File: src/rtl/video_pkg.sv
// Shared text-mode video geometry and the CPU-port state encoding of the VRAM arbiter.
package video_pkg;
    localparam int COLS    = 80;
    localparam int ROWS    = 30;
    localparam int CELL_H  = 16;
    localparam int H_TOTAL = 800;
    localparam int V_TOTAL = 525;

    typedef enum logic [1:0] {
        ST_IDLE    = 2'd0,
        ST_RD_WAIT = 2'd1,
        ST_ACK     = 2'd2,
        ST_RELEASE = 2'd3
    } cpu_state_t;
endpackage

File: src/rtl/vram_fetch_addr.sv
// Display-slot detect, line select and character-cell address for the text renderer.
module vram_fetch_addr #(
    parameter int COLS   = video_pkg::COLS,
    parameter int ROWS   = video_pkg::ROWS,
    parameter int CELL_H = video_pkg::CELL_H
) (
    input  logic [9:0]  hcnt,
    input  logic [9:0]  vcnt,
    output logic        fetch,
    output logic [11:0] fetch_addr
);
    localparam logic [9:0]  H_LAST_SLOT  = 10'(video_pkg::H_TOTAL - 2);
    localparam logic [9:0]  V_LAST       = 10'(video_pkg::V_TOTAL - 1);
    localparam logic [9:0]  ACTIVE_LINES = 10'(ROWS * CELL_H);
    localparam logic [7:0]  COLS_W       = 8'(COLS);
    localparam logic [11:0] COLS_K       = 12'(COLS);
    localparam int          ROW_SHIFT    = $clog2(CELL_H);

    logic [10:0] hp2;
    logic        wrap;
    logic [7:0]  col;
    logic [9:0]  line;
    logic [9:0]  row;
    logic        slot;
    logic [11:0] row_x_cols;

    // Column 0 is fetched at the end of the previous line, hence the wrap case.
    assign hp2  = {1'b0, hcnt} + 11'd2;
    assign wrap = (hcnt == H_LAST_SLOT);
    assign col  = wrap ? 8'd0 : hp2[10:3];
    assign slot = (hp2[2:0] == 3'd0) && (col < COLS_W);
    assign line = !wrap ? vcnt : ((vcnt == V_LAST) ? 10'd0 : vcnt + 10'd1);
    assign row  = line >> ROW_SHIFT;

    always_comb begin
        row_x_cols = '0;
        for (int i = 0; i < 12; i++) begin
            if (COLS_K[i]) row_x_cols = row_x_cols + ({2'b00, row} << i);
        end
    end

    assign fetch      = slot && (line < ACTIVE_LINES);
    assign fetch_addr = row_x_cols + {4'b0000, col};
endmodule

File: src/rtl/vram_arbiter.sv
// Single-port VRAM arbiter: display fetches always win, CPU gets free cycles via a
// four-phase request/ack handshake.
//   state      | meaning
//   ST_IDLE    | waiting for cpu_req; grants on any cycle without a display fetch
//   ST_RD_WAIT | read issued last cycle, capture mem_rdata into cpu_rdata
//   ST_ACK     | one-cycle cpu_ack pulse
//   ST_RELEASE | wait for cpu_req to drop before accepting a new request
module vram_arbiter
    import video_pkg::cpu_state_t, video_pkg::ST_IDLE, video_pkg::ST_RD_WAIT,
           video_pkg::ST_ACK, video_pkg::ST_RELEASE;
#(
    parameter int COLS   = video_pkg::COLS,
    parameter int ROWS   = video_pkg::ROWS,
    parameter int CELL_H = video_pkg::CELL_H
) (
    input  logic        pixclk,
    input  logic        n_rst,
    input  logic [9:0]  hcnt,
    input  logic [9:0]  vcnt,
    input  logic        cpu_req,
    input  logic        cpu_we,
    input  logic [11:0] cpu_addr,
    input  logic [7:0]  cpu_wdata,
    output logic        cpu_ack,
    output logic [7:0]  cpu_rdata,
    output logic [11:0] mem_addr,
    output logic        mem_we,
    output logic [7:0]  mem_wdata,
    input  logic [7:0]  mem_rdata,
    output logic [7:0]  char_code
);
    cpu_state_t  state, state_nxt;
    logic        fetch;
    logic        fetch_q;
    logic [11:0] fetch_addr;
    logic        grant;

    vram_fetch_addr #(
        .COLS   (COLS),
        .ROWS   (ROWS),
        .CELL_H (CELL_H)
    ) u_fetch_addr (
        .hcnt       (hcnt),
        .vcnt       (vcnt),
        .fetch      (fetch),
        .fetch_addr (fetch_addr)
    );

    // Memory controls are combinational, so they are gated by n_rst to read zero in reset.
    assign grant = n_rst && (state == ST_IDLE) && cpu_req && !fetch;

    always_comb begin
        state_nxt = state;
        mem_addr  = '0;
        mem_we    = 1'b0;
        mem_wdata = '0;
        if (n_rst && fetch) begin
            mem_addr = fetch_addr;
        end else if (grant) begin
            mem_addr  = cpu_addr;
            mem_we    = cpu_we;
            mem_wdata = cpu_we ? cpu_wdata : 8'h00;
        end
        case (state)
            ST_IDLE:    if (grant) state_nxt = cpu_we ? ST_ACK : ST_RD_WAIT;
            ST_RD_WAIT: state_nxt = ST_ACK;
            ST_ACK:     state_nxt = ST_RELEASE;
            ST_RELEASE: if (!cpu_req) state_nxt = ST_IDLE;
            default:    state_nxt = ST_IDLE;
        endcase
    end

    always_ff @(posedge pixclk or negedge n_rst) begin
        if (!n_rst) begin
            state     <= ST_IDLE;
            fetch_q   <= 1'b0;
            char_code <= '0;
            cpu_rdata <= '0;
        end else begin
            state   <= state_nxt;
            fetch_q <= fetch;
            if (fetch_q) char_code <= mem_rdata;
            if (state == ST_RD_WAIT) cpu_rdata <= mem_rdata;
        end
    end

    assign cpu_ack = (state == ST_ACK);
endmodule

File: config.mk
export PLATFORM = asap7
export DESIGN_NAME = vram_arbiter
export DESIGN_NICKNAME = d
export VERILOG_FILES = /design/src/rtl/video_pkg.sv /design/src/rtl/vram_fetch_addr.sv /design/src/rtl/vram_arbiter.sv
export SDC_FILE = /design/constraint.sdc
export NUM_CORES = 1
export LEC_CHECK = 0
export ABC_AREA = 0
export BUFFER_PORTS_ARGS = -buffer_cell BUFx4_ASAP7_75t_R
export CORE_MARGIN = 1
export CORE_UTILIZATION = 40
export CORNER = TC
export CTS_CLUSTER_DIAMETER = 40
export DETAILED_ROUTE_END_ITERATION = 12
export PLACE_DENSITY = 0.68
export SLEW_MARGIN = 10
export SYNTH_ARGS = -nofsm -noshare
export SYNTH_HDL_FRONTEND = slang
export SYNTH_SLANG_ARGS = --single-unit
File: constraint.sdc
# times in ps, capacitances in fF
create_clock -name pixclk -period 2020 [get_ports pixclk]
set_clock_uncertainty 10 [all_clocks]
set_input_delay 404 -clock pixclk [delete_from_list [all_inputs] [get_ports pixclk]]
set_output_delay 404 -clock pixclk [all_outputs]
set_load 0.5 [all_outputs]
Yosys cells after proc, flatten, opt, wreduce, memory -nomap -nowiden --
Cells that the tools add are included.
Word-level totals: latch bits 0, word-level logic and storage cells 41, output and inout port bits 38, register bits after elaboration 19, bits in read-only memories 0, bits of input ports 52, memories kept 0, bits in writable memories 0
Operators by class: add/sub/neg operators 4, bitwise gates (word level) 0, equality and inequality tests 7, div/mod/pow operators 0, reductions and logical operators 10, shift operators 0, $mul 0, $lt $le $gt $ge 2, multiplexer cells 14
Operator list (count):
- 8-bit two-way mux | 4
- 12-bit two-way mux | 2
- 10-bit == test, second input constant | 2
- 10-bit two-way mux | 2
- 10-bit by 12-bit adder with 12-bit output | 1
- 12-bit by 8-bit adder with 12-bit output | 1
- 10-bit by 2-bit adder with 11-bit output, second input constant | 1
- 10-bit by 1-bit adder with 10-bit output, second input constant | 1
- 10-bit by 9-bit less-than comparator with 1-bit output, second input constant | 1
- 8-bit by 7-bit less-than comparator with 1-bit output, second input constant | 1
- 2-bit case mux with 4 select lines | 1
- 1-bit logical AND | 6
- 2-bit two-way mux | 3
- 2-bit == test, second input constant | 2
- 2-bit != test, second input constant | 2
- 3-bit zero test | 1
- 2-bit by 1-bit == test with 1-bit output, second input constant | 1
- 2-bit zero test | 1
- 1-bit two-way mux | 2
- 2-bit AND reduction | 1
- 1-bit zero test | 1

Logic depth before layout (Yosys ltp) --
Gate-level depths: netlist of the first run.
depth in word-level cells 9, mapped depth 15, gate-level depth less buffers 13

By module --
Synthesis of the first run repeated with hierarchy kept, for this count alone.
Unflattened totals: cell total of the unflattened synthesis 231, area, all modules 28.066 µm²
By module, submodules not included:
- vram_arbiter | seq. area each 7.203 µm², area each 15.105 µm², instances 1, cells an instance 109
- vram_fetch_addr | seq. area each 0.000 µm², area each 12.962 µm², instances 1, cells an instance 122

Worst setup path after synthesis of the first run --
No wires, ideal clock.
path kind in2out, from input port vcnt[4], to output port mem_addr[10], path buffers 0, data required time 1606.0 ps, data arrival time 830.4 ps, path slack 775.6 ps, stages 11, path through AND5x1 AND2x2 AND4x2 NOR2x2 FAx1 OAI21x1 OR4x1 AND3x2 OA211x2 OR4x1 NAND3x1
On the way: longest elaborated chain between the ends 9, elaborated cells on any way between the ends 13, those cells by class add/sub (3); order compare (1); eq/ne (1); mux (4); reduce/logical (4)
Ends and longest elaborated chain:
- from (decl) | RTL line vram_arbiter.sv:19 | input logic [9:0] vcnt,
- 10-bit by 1-bit adder with 10-bit output / 10-bit == test (equally long branches) | RTL line vram_fetch_addr.sv:32 | assign line = !wrap ? vcnt : ((vcnt == V_LAST) ? 10'd0 : vcnt + 10'd1);
- 10-bit two-way mux | RTL line vram_fetch_addr.sv:32
- 10-bit two-way mux (*) | RTL line vram_fetch_addr.sv:32
- parallel branches: the longest is 5 deep, another holds 10-bit by 12-bit adder with 12-bit output
- 12-bit two-way mux (*) | RTL line vram_arbiter.sv:57 | if (n_rst && fetch) begin
- to (decl) | RTL line vram_arbiter.sv:26 | output logic [11:0] mem_addr,
Mark *: on every way between the ends.

Worst setup path after layout of the first run --
from input port hcnt[3], to output port mem_addr[10]
On the way: longest elaborated chain between the ends 9, elaborated cells on any way between the ends 15, those cells by class add/sub (3); order compare (2); eq/ne (1); mux (4); reduce/logical (5)
Ends and longest elaborated chain:
- from (decl) | RTL line vram_arbiter.sv:18 | input logic [9:0] hcnt,
- parallel branches: the longest is 8 deep, another holds 10-bit by 12-bit adder with 12-bit output
- 12-bit two-way mux (*) | RTL line vram_arbiter.sv:57
Marked as above.

==> impl_metrics.py, run 1 <==
metrics = {
    "run_status": {
        "status": "finished clean",
    },
    "cts": {
        "cts_tree": "built",
        "post_cts_resized": 0,
        "clock-sinks": 19,
        "clockRootBuffer": "BUFx2",
        "cts_setup_buffers": 0,
        "htree_levels": 1,
        "hold_buffers": 0,
        "insertion_delay_ps": 46,
        "clock_path_buffers": 2,
        "cts_buffers": 3,
        "clk_pin_slew_ps": 35,
    },
    "global_route": {
        "overflow": 0,
        "grt_max_degree": 32,
        "grtUsageTotal_pct": 7.073,
        "grt_pass1_vias": 2361,
        "grt_pass1_wl_mm": 1.037,
    },
    "yosys": {
        "synth.area.top_cells": "DFFASRHQNx1 (25%), AO21x1 (6.2%), INVx1 (6.0%), AND2x2 (5.5%), AO32x2 (5.1%)",
        "synth_top_area_cell": "DFFASRHQNx1",
        "ys_types": 41,
        "syn_area_um2": 28.45,
        "ys.flop_type": "DFFASRHQNx1",
        "seq_area_frac_synth_pct": 25.32,
        "synth_top_area_share_pct": 25.32,
        "synth_seq_cells": 19,
        "synthArstFlopShare_pct": 100.0,
        "synth_cells": 225,
        "synth.avg_cell_area_um2": 0.1264,
        "yosysWarnings": 1,
        "yosys-top-cells-count": "INVx1 (39), AO21x1 (20), DFFASRHQNx1 (19)",
        "yosysMostFrequentCell": "INVx1",
    },
    "power_and_ir_drop": {
        "powerDensity_nw_per_um2": 1407,
        "clkPwrFrac_pct": 12.8,
        "switching_power_w": 0.00001787,
        "switching_share_pct": 32.23,
        "pwr-share-comb_pct": 54.5,
        "peakVddDrop_uv": 372.9,
        "power_frac_seq_pct": 32.7,
        "p_leak_nw": 32.92,
        "p_int_w": 0.00003754,
    },
    "sta": {
        "relSlewSlack_pct": 57.99,
        "rsz0062_at_grt": "false",
        "finalSetupViolations": 0,
        "finalMaxSlewViolations": 0,
        "hold_viol_final": 0,
        "tightest_slew_ps": 134.4,
        "layout_min_cycle_time_ps": 1340,
        "fin_setup_tns_ps": 0,
        "fmax_mhz": 746.0,
        "layout_setup_ws_ps": 679.6,
        "period_share_pct": 66.36,
    },
    "floorplanning": {
        "die-height_um": 10.43,
        "io_pins": 90,
        "initial_core_util_pct": 41.96,
        "die_w_um": 10.43,
        "core_area_um2": 67.80,
        "fp-row-count": 30,
        "dieArea_um2": 108.8,
    },
    "route": {
        "vias": 2368,
        "post_drt_via_cell_ratio": 6.135,
        "totalWireLength_um": 625,
        "firstDrtPassIters": 2,
        "drt_iter0_drc": 38,
        "remaining_drc_errors": 0,
        "wire_per_inst_um": 1.619,
        "antenna_left": 0,
    },
    "critical_path": {
        "max_stage_delay_ps": 104,
        "crit_chain": "BUFx4, AND4x1, AND4x2, AND4x2, NOR2x2, FAx1, OAI21x1, OR4x1, AND3x2, OA211x2, OR4x1, NAND3x1, BUFx4",
        "crit_arrival_ps": 926,
        "path_delay_family": "simple AND/OR/NAND/NOR gates",
        "critPathBufInv": 2,
        "worst_ep_required_time_ps": 1606,
        "critPathSlowestCell": "FAx1",
        "end_kind": "primary output",
        "worstSetupPathType": "in -> out",
        "crit_fanout": 12,
        "cp-start-kind": "input port",
    },
    "flow_run": {
        "drv_cap": 0,
    },
    "cells_and_area": {
        "nets": 382,
        "syn_to_final_growth_pct": 38.49,
        "drive_gt1_share_pct": 51.84,
        "n_antenna_cell": 0,
    },
    "placed_design": {
        "hpwl_um": 538,
        "port_buffers": 89,
        "place.gp.congestion": 0.5307,
        "dp_slack_ps": 678.2,
    },
    "hold_path": {
        "hold_class": "reg -> reg",
    },
}
registers in the layout, summed over array words and instances (netlist names):
name and flops:
fetch_q 1, cpu_rdata 8, char_code 8, state 2
cell type report:
class,count,area (um^2)
multi-input combinational,156,18.40
tap,60,1.750
tie,19,0.8311
timing repair buffer,89,9.083
inverter,39,1.706
clock buffer,4,0.4228
sequential,19,7.203
fill,398,28.40
cells by family (layout without fill, tap and decap cells):
logic type	Yosys count	in the layout	share of synthesized area, %
AO/OA/AOI/OAI	53	53	21.48
other	1	19	0.1538
buffers and inverters	49	132	9.841
AND/OR/NAND/NOR	78	78	28.65
XOR/XNOR	20	20	11.48
adder cells (fa/ha/maj)	5	5	3.075
flip-flops	19	19	25.32
placed cells by master (no fill, tap or decap), types with 6 or more instances in the layout:
cell         netlist  routed
NOR2x1            10      10
AO21x1            20      20
XOR2x2             8       8
AND2x2            18      18
INVx1             39      39
TIEHIx1            1      19
BUFx4              0      89
AND3x1             6       6
NAND2x1            9       9
DFFASRHQNx1       19      19
AO32x2            11      11
XNOR2x2            8       8
AND3x2             9       9
layer usage:
layer / wire [um] / global-route usage (%) / vias up / part of all wire [%]
M4: 85 / 3.954 / 45 / 14
M2: 224 / 14.79 / 1233 / 36
M1: - / - / 943 / -
M5: 34 / 2.460 / 0 / 5.4
M3: 280 / 13.49 / 147 / 45
M7: 0 / 0 / - / 0
M6: 0 / 0 / 0 / 0
power by group through the flow:
stage / registers, W / logic [W] / clock network [W]
floorplan: 0.0000182 / 0.0000189 / 0
global placement: 0.0000184 / 0.0000302 / 0
detailed placement: 0.0000185 / 0.0000304 / 0
CTS: 0.0000182 / 0.0000305 / 0.00000711
global route: 0.0000184 / 0.0000318 / 0.00000739
finish: 0.0000181 / 0.0000302 / 0.00000708
stage by stage:
step,power [W],cell area (um^2),hold WS (ps),std cells,utilization [%]
after floorplan,0.00003711,29.23,61.19,243,-
after global placement,0.00004862,38.97,62.27,382,57.48
after detailed placement,0.00004889,38.97,63.30,382,57.48
after CTS,0.00005573,39.40,61.05,386,58.11
after global routing,0.00005764,39.40,62.01,386,58.11
final,0.00005544,39.40,60.50,386,58.11
path summary, 6_finish.rpt:
check | startpoint | to | slack [ps] | cells after the start
setup / recovery | hcnt[3] | mem_addr[10] | 680 | 13
hold / removal | cpu_rdata[5] | cpu_rdata[5] | 61 | 2
setup reg to reg | state[1] | cpu_rdata[1] | 1778 | 4
hold reg to reg | cpu_rdata[5] | cpu_rdata[5] | 61 | 2
max in group asynchronous | n_rst | fetch_q | 1621 | 1
min in group asynchronous | n_rst | cpu_rdata[4] | 347 | 1
worst reg2reg max path: stages (launching register included):
cell and delay, ps:
DFFASRHQNx1 79, INVx1 32, NOR2x1 60, NOR2x1 24
AO21x1 20
(Power assumes the default switching activity.)
==> inputs of run 2 (changes only) <==
--- a/config.mk
+++ b/config.mk
@@ -5,14 +5,14 @@
 export SDC_FILE = /design/constraint.sdc
 export NUM_CORES = 1
 export LEC_CHECK = 0
-export ABC_AREA = 0
+export ABC_AREA = 1
 export BUFFER_PORTS_ARGS = -buffer_cell BUFx4_ASAP7_75t_R
 export CORE_MARGIN = 1
 export CORE_UTILIZATION = 40
 export CORNER = TC
 export CTS_CLUSTER_DIAMETER = 40
 export DETAILED_ROUTE_END_ITERATION = 12
-export PLACE_DENSITY = 0.68
+export PLACE_DENSITY = 0.66
 export SLEW_MARGIN = 10
 export SYNTH_ARGS = -nofsm -noshare
 export SYNTH_HDL_FRONTEND = slang
==> constraint.sdc (replaced) <==
# times in ps, capacitances in fF
create_clock -name pixclk -period 1249 [get_ports pixclk]
set_clock_uncertainty 10 [all_clocks]
set_input_delay 249.8 -clock pixclk [delete_from_list [all_inputs] [get_ports pixclk]]
set_output_delay 249.8 -clock pixclk [all_outputs]
set_load 0.5 [all_outputs]
==> impl_metrics.py, run 2 <==
metrics = {
    "cts": {
        "htree_levels": 1,
        "clock-sinks": 19,
        "cts_setup_buffers": 0,
        "insertion_delay_ps": 45,
        "cts_buffers": 3,
        "clockRootBuffer": "BUFx2",
        "clock_path_buffers": 2,
        "hold_buffers": 0,
        "post_cts_resized": 0,
        "cts_tree": "built",
        "clk_pin_slew_ps": 32,
    },
    "placed_design": {
        "place_area_um2": 45.46,
        "hpwl_um": 597.3,
        "dp_slack_ps": 285.1,
        "dp.cells": 459,
        "port_buffers": 89,
        "place.gp.congestion": 0.5234,
    },
    "floorplanning": {
        "initial_core_util_pct": 40.78,
        "fp-row-count": 34,
        "die_w_um": 11.32,
        "dieArea_um2": 128.2,
        "core_area_um2": 85.26,
        "io_pins": 90,
        "die-height_um": 11.32,
    },
    "sta": {
        "hold_viol_final": 0,
        "layout_setup_ws_ps": 286.8,
        "fin_setup_tns_ps": 0,
        "relSlewSlack_pct": 55.51,
        "layout_min_cycle_time_ps": 962.2,
        "finalSetupViolations": 0,
        "fmax_mhz": 1039,
        "period_share_pct": 77.04,
        "rsz0062_at_grt": "false",
        "tightest_slew_ps": 142.4,
        "finalMaxSlewViolations": 0,
    },
    "yosys": {
        "synth.avg_cell_area_um2": 0.1179,
        "ys_types": 28,
        "yosys-top-cells-count": "INVx1 (53), NAND2x1 (35), NOR2x1 (32)",
        "ys.flop_type": "DFFASRHQNx1",
        "yosysWarnings": 1,
        "synth_top_area_cell": "DFFASRHQNx1",
        "seq_area_frac_synth_pct": 20.71,
        "yosysMostFrequentCell": "INVx1",
        "synth_cells": 295,
        "synth_seq_cells": 19,
        "syn_area_um2": 34.77,
        "synth.area.top_cells": "DFFASRHQNx1 (21%), NAND2x1 (8.8%), NOR2x1 (8.1%), OAI21x1 (7.4%), INVx1 (6.7%)",
        "synth_top_area_share_pct": 20.71,
        "synthArstFlopShare_pct": 100.0,
    },
    "route": {
        "vias": 2652,
        "firstDrtPassIters": 4,
        "wl_m2_um": 268,
        "post_drt_via_cell_ratio": 5.728,
        "antenna_left": 0,
        "drt_iter0_drc": 72,
        "wire_per_inst_um": 1.460,
        "wl_m3_um": 298,
        "wl_m4_um": 80,
        "totalWireLength_um": 676,
        "remaining_drc_errors": 0,
    },
    "hold_path": {
        "min_to": "cpu_rdata[7]",
        "holdPathStages": 2,
        "hold_class": "reg -> reg",
        "min_from": "cpu_rdata[7]",
    },
    "global_route": {
        "grt_pass1_wl_mm": 1.169,
        "grtUsageTotal_pct": 6.878,
        "overflow": 0,
        "grt_max_degree": 23,
        "grt_pass1_vias": 2639,
    },
    "cells_and_area": {
        "n_antenna_cell": 0,
        "fillers": 498,
        "nets": 451,
        "fin_cells": 463,
        "layout_commonest_cell": "BUFx4",
        "reg.largest.list": "char_code x8, cpu_rdata x8, state x2",
        "drive_gt1_share_pct": 39.24,
        "register_area_um2": 7.203,
        "multi_input_area_um2": 23.85,
        "layout_common_cells": "BUFx4 (89), INVx1 (53), NAND2x1 (35), NOR2x1 (32), OAI21x1 (22)",
        "syn_to_final_growth_pct": 31.57,
        "finalInstanceArea_um2": 45.75,
    },
    "flow_run": {
        "drv_cap": 0,
    },
    "critical_path": {
        "cp-start-kind": "input port",
        "regToRegSetupSlack_ps": 950,
        "worstSetupPathType": "in -> out",
        "regToRegStartpoint": "state[1]",
        "crit_fanout": 6,
        "worst_ep_required_time_ps": 989,
        "r2r_cells": 5,
        "end_kind": "primary output",
        "crit_arrival_ps": 702,
        "r2r_end": "state[0]",
    },
    "power_and_ir_drop": {
        "p_leak_nw": 36.63,
        "powerDensity_nw_per_um2": 2094,
        "power_w": 0.00009581,
        "peakVddDrop_uv": 835.2,
    },
    "run_status": {
        "status": "finished clean",
    },
}
==> run 2: cell count changes after synthesis, moves of 8 or more <==
| cell | delta |
|---|---|
| NAND2x1 | +26 |
| NOR2x1 | +22 |
| OAI21x1 | +18 |
| INVx1 | +14 |
| AO32x2 | -11 |
| AND2x2 | -10 |
| NAND3x1 | +10 |
| AO22x2 | +9 |
| AOI21x1 | +9 |
| AND3x2 | -8 |
| AO21x1 | -8 |
==> run 2: per-layer routing <==
metal | vias to the layer above | share of wire [%] | global-route usage [%]
M1 | 1106 | - | -
M2 | 1358 | 40 | 15.79
M3 | 142 | 44 | 13.07
M4 | 46 | 12 | 3.534
M5 | 0 | 4.1 | 1.266
M6 | 0 | 0 | 0
M7 | - | 0 | 0
==> run 2: layout make-up <==
| cell class | count | share of cell area (%) |
|---|---|---|
| clock buffer | 4 | 0.6373 |
| inverter | 56 | 5.481 |
| multi-input combinational | 208 | 52.14 |
| sequential | 19 | 15.74 |
| tap | 68 | 4.334 |
| tie | 19 | 1.816 |
| timing repair buffer | 89 | 19.85 |
==> run 2: worst max path at each step <==
stage | start | endpoint | slack [ps] | depth (start not counted)
after detailed placement | hcnt[1] | mem_addr[10] | 285 | 17
after floorplan | hcnt[4] | mem_addr[10] | 365 | 16
after CTS | hcnt[1] | mem_addr[10] | 285 | 17
after global routing | hcnt[1] | mem_addr[10] | 261 | 17
after global placement | hcnt[1] | mem_addr[10] | 294 | 17
final | hcnt[1] | mem_addr[10] | 287 | 17
==> run 2: cell families after synthesis <==
logic type	synth area share (%)
simple gates	40.00
buf+inv	10.57
compound gates	20.84
flops	20.71
xor+xnor	5.996
fa+ha+maj	1.761
other cells	0.1258
==> run 2: critical path, stage by stage <==
cell and delay [ps]:
BUFx4 25, NAND2x2 19, NOR2x1 30, NAND3x1 50, NOR2x1 27, XOR2x2 46, FAx1 60, INVx1 18
NOR2x1 21, INVx1 18, AO21x1 27, AOI21x1 20, OAI21x1 15, AOI21x1 17, AND2x2 24, OAI21x1 9
BUFx4 27
==> run 2: report_power, final <==
| part | internal [W] | total (W) | switching, W |
|---|---|---|---|
| clock | 0.00000327 | 0.00000865 | 0.00000538 |
| combinational | 0.0000312 | 0.0000562 | 0.0000249 |
| sequential | 0.0000261 | 0.0000309 | 0.00000484 |
==> run 2: metrics by stage <==
stage / hold slack [ps] / utilization, %
floorplan: 58.69 / -
global placement: 59.65 / 53.32
detailed placement: 59.80 / 53.32
CTS: 58.38 / 53.66
global route: 60.68 / 53.66
finish: 58.48 / 53.66
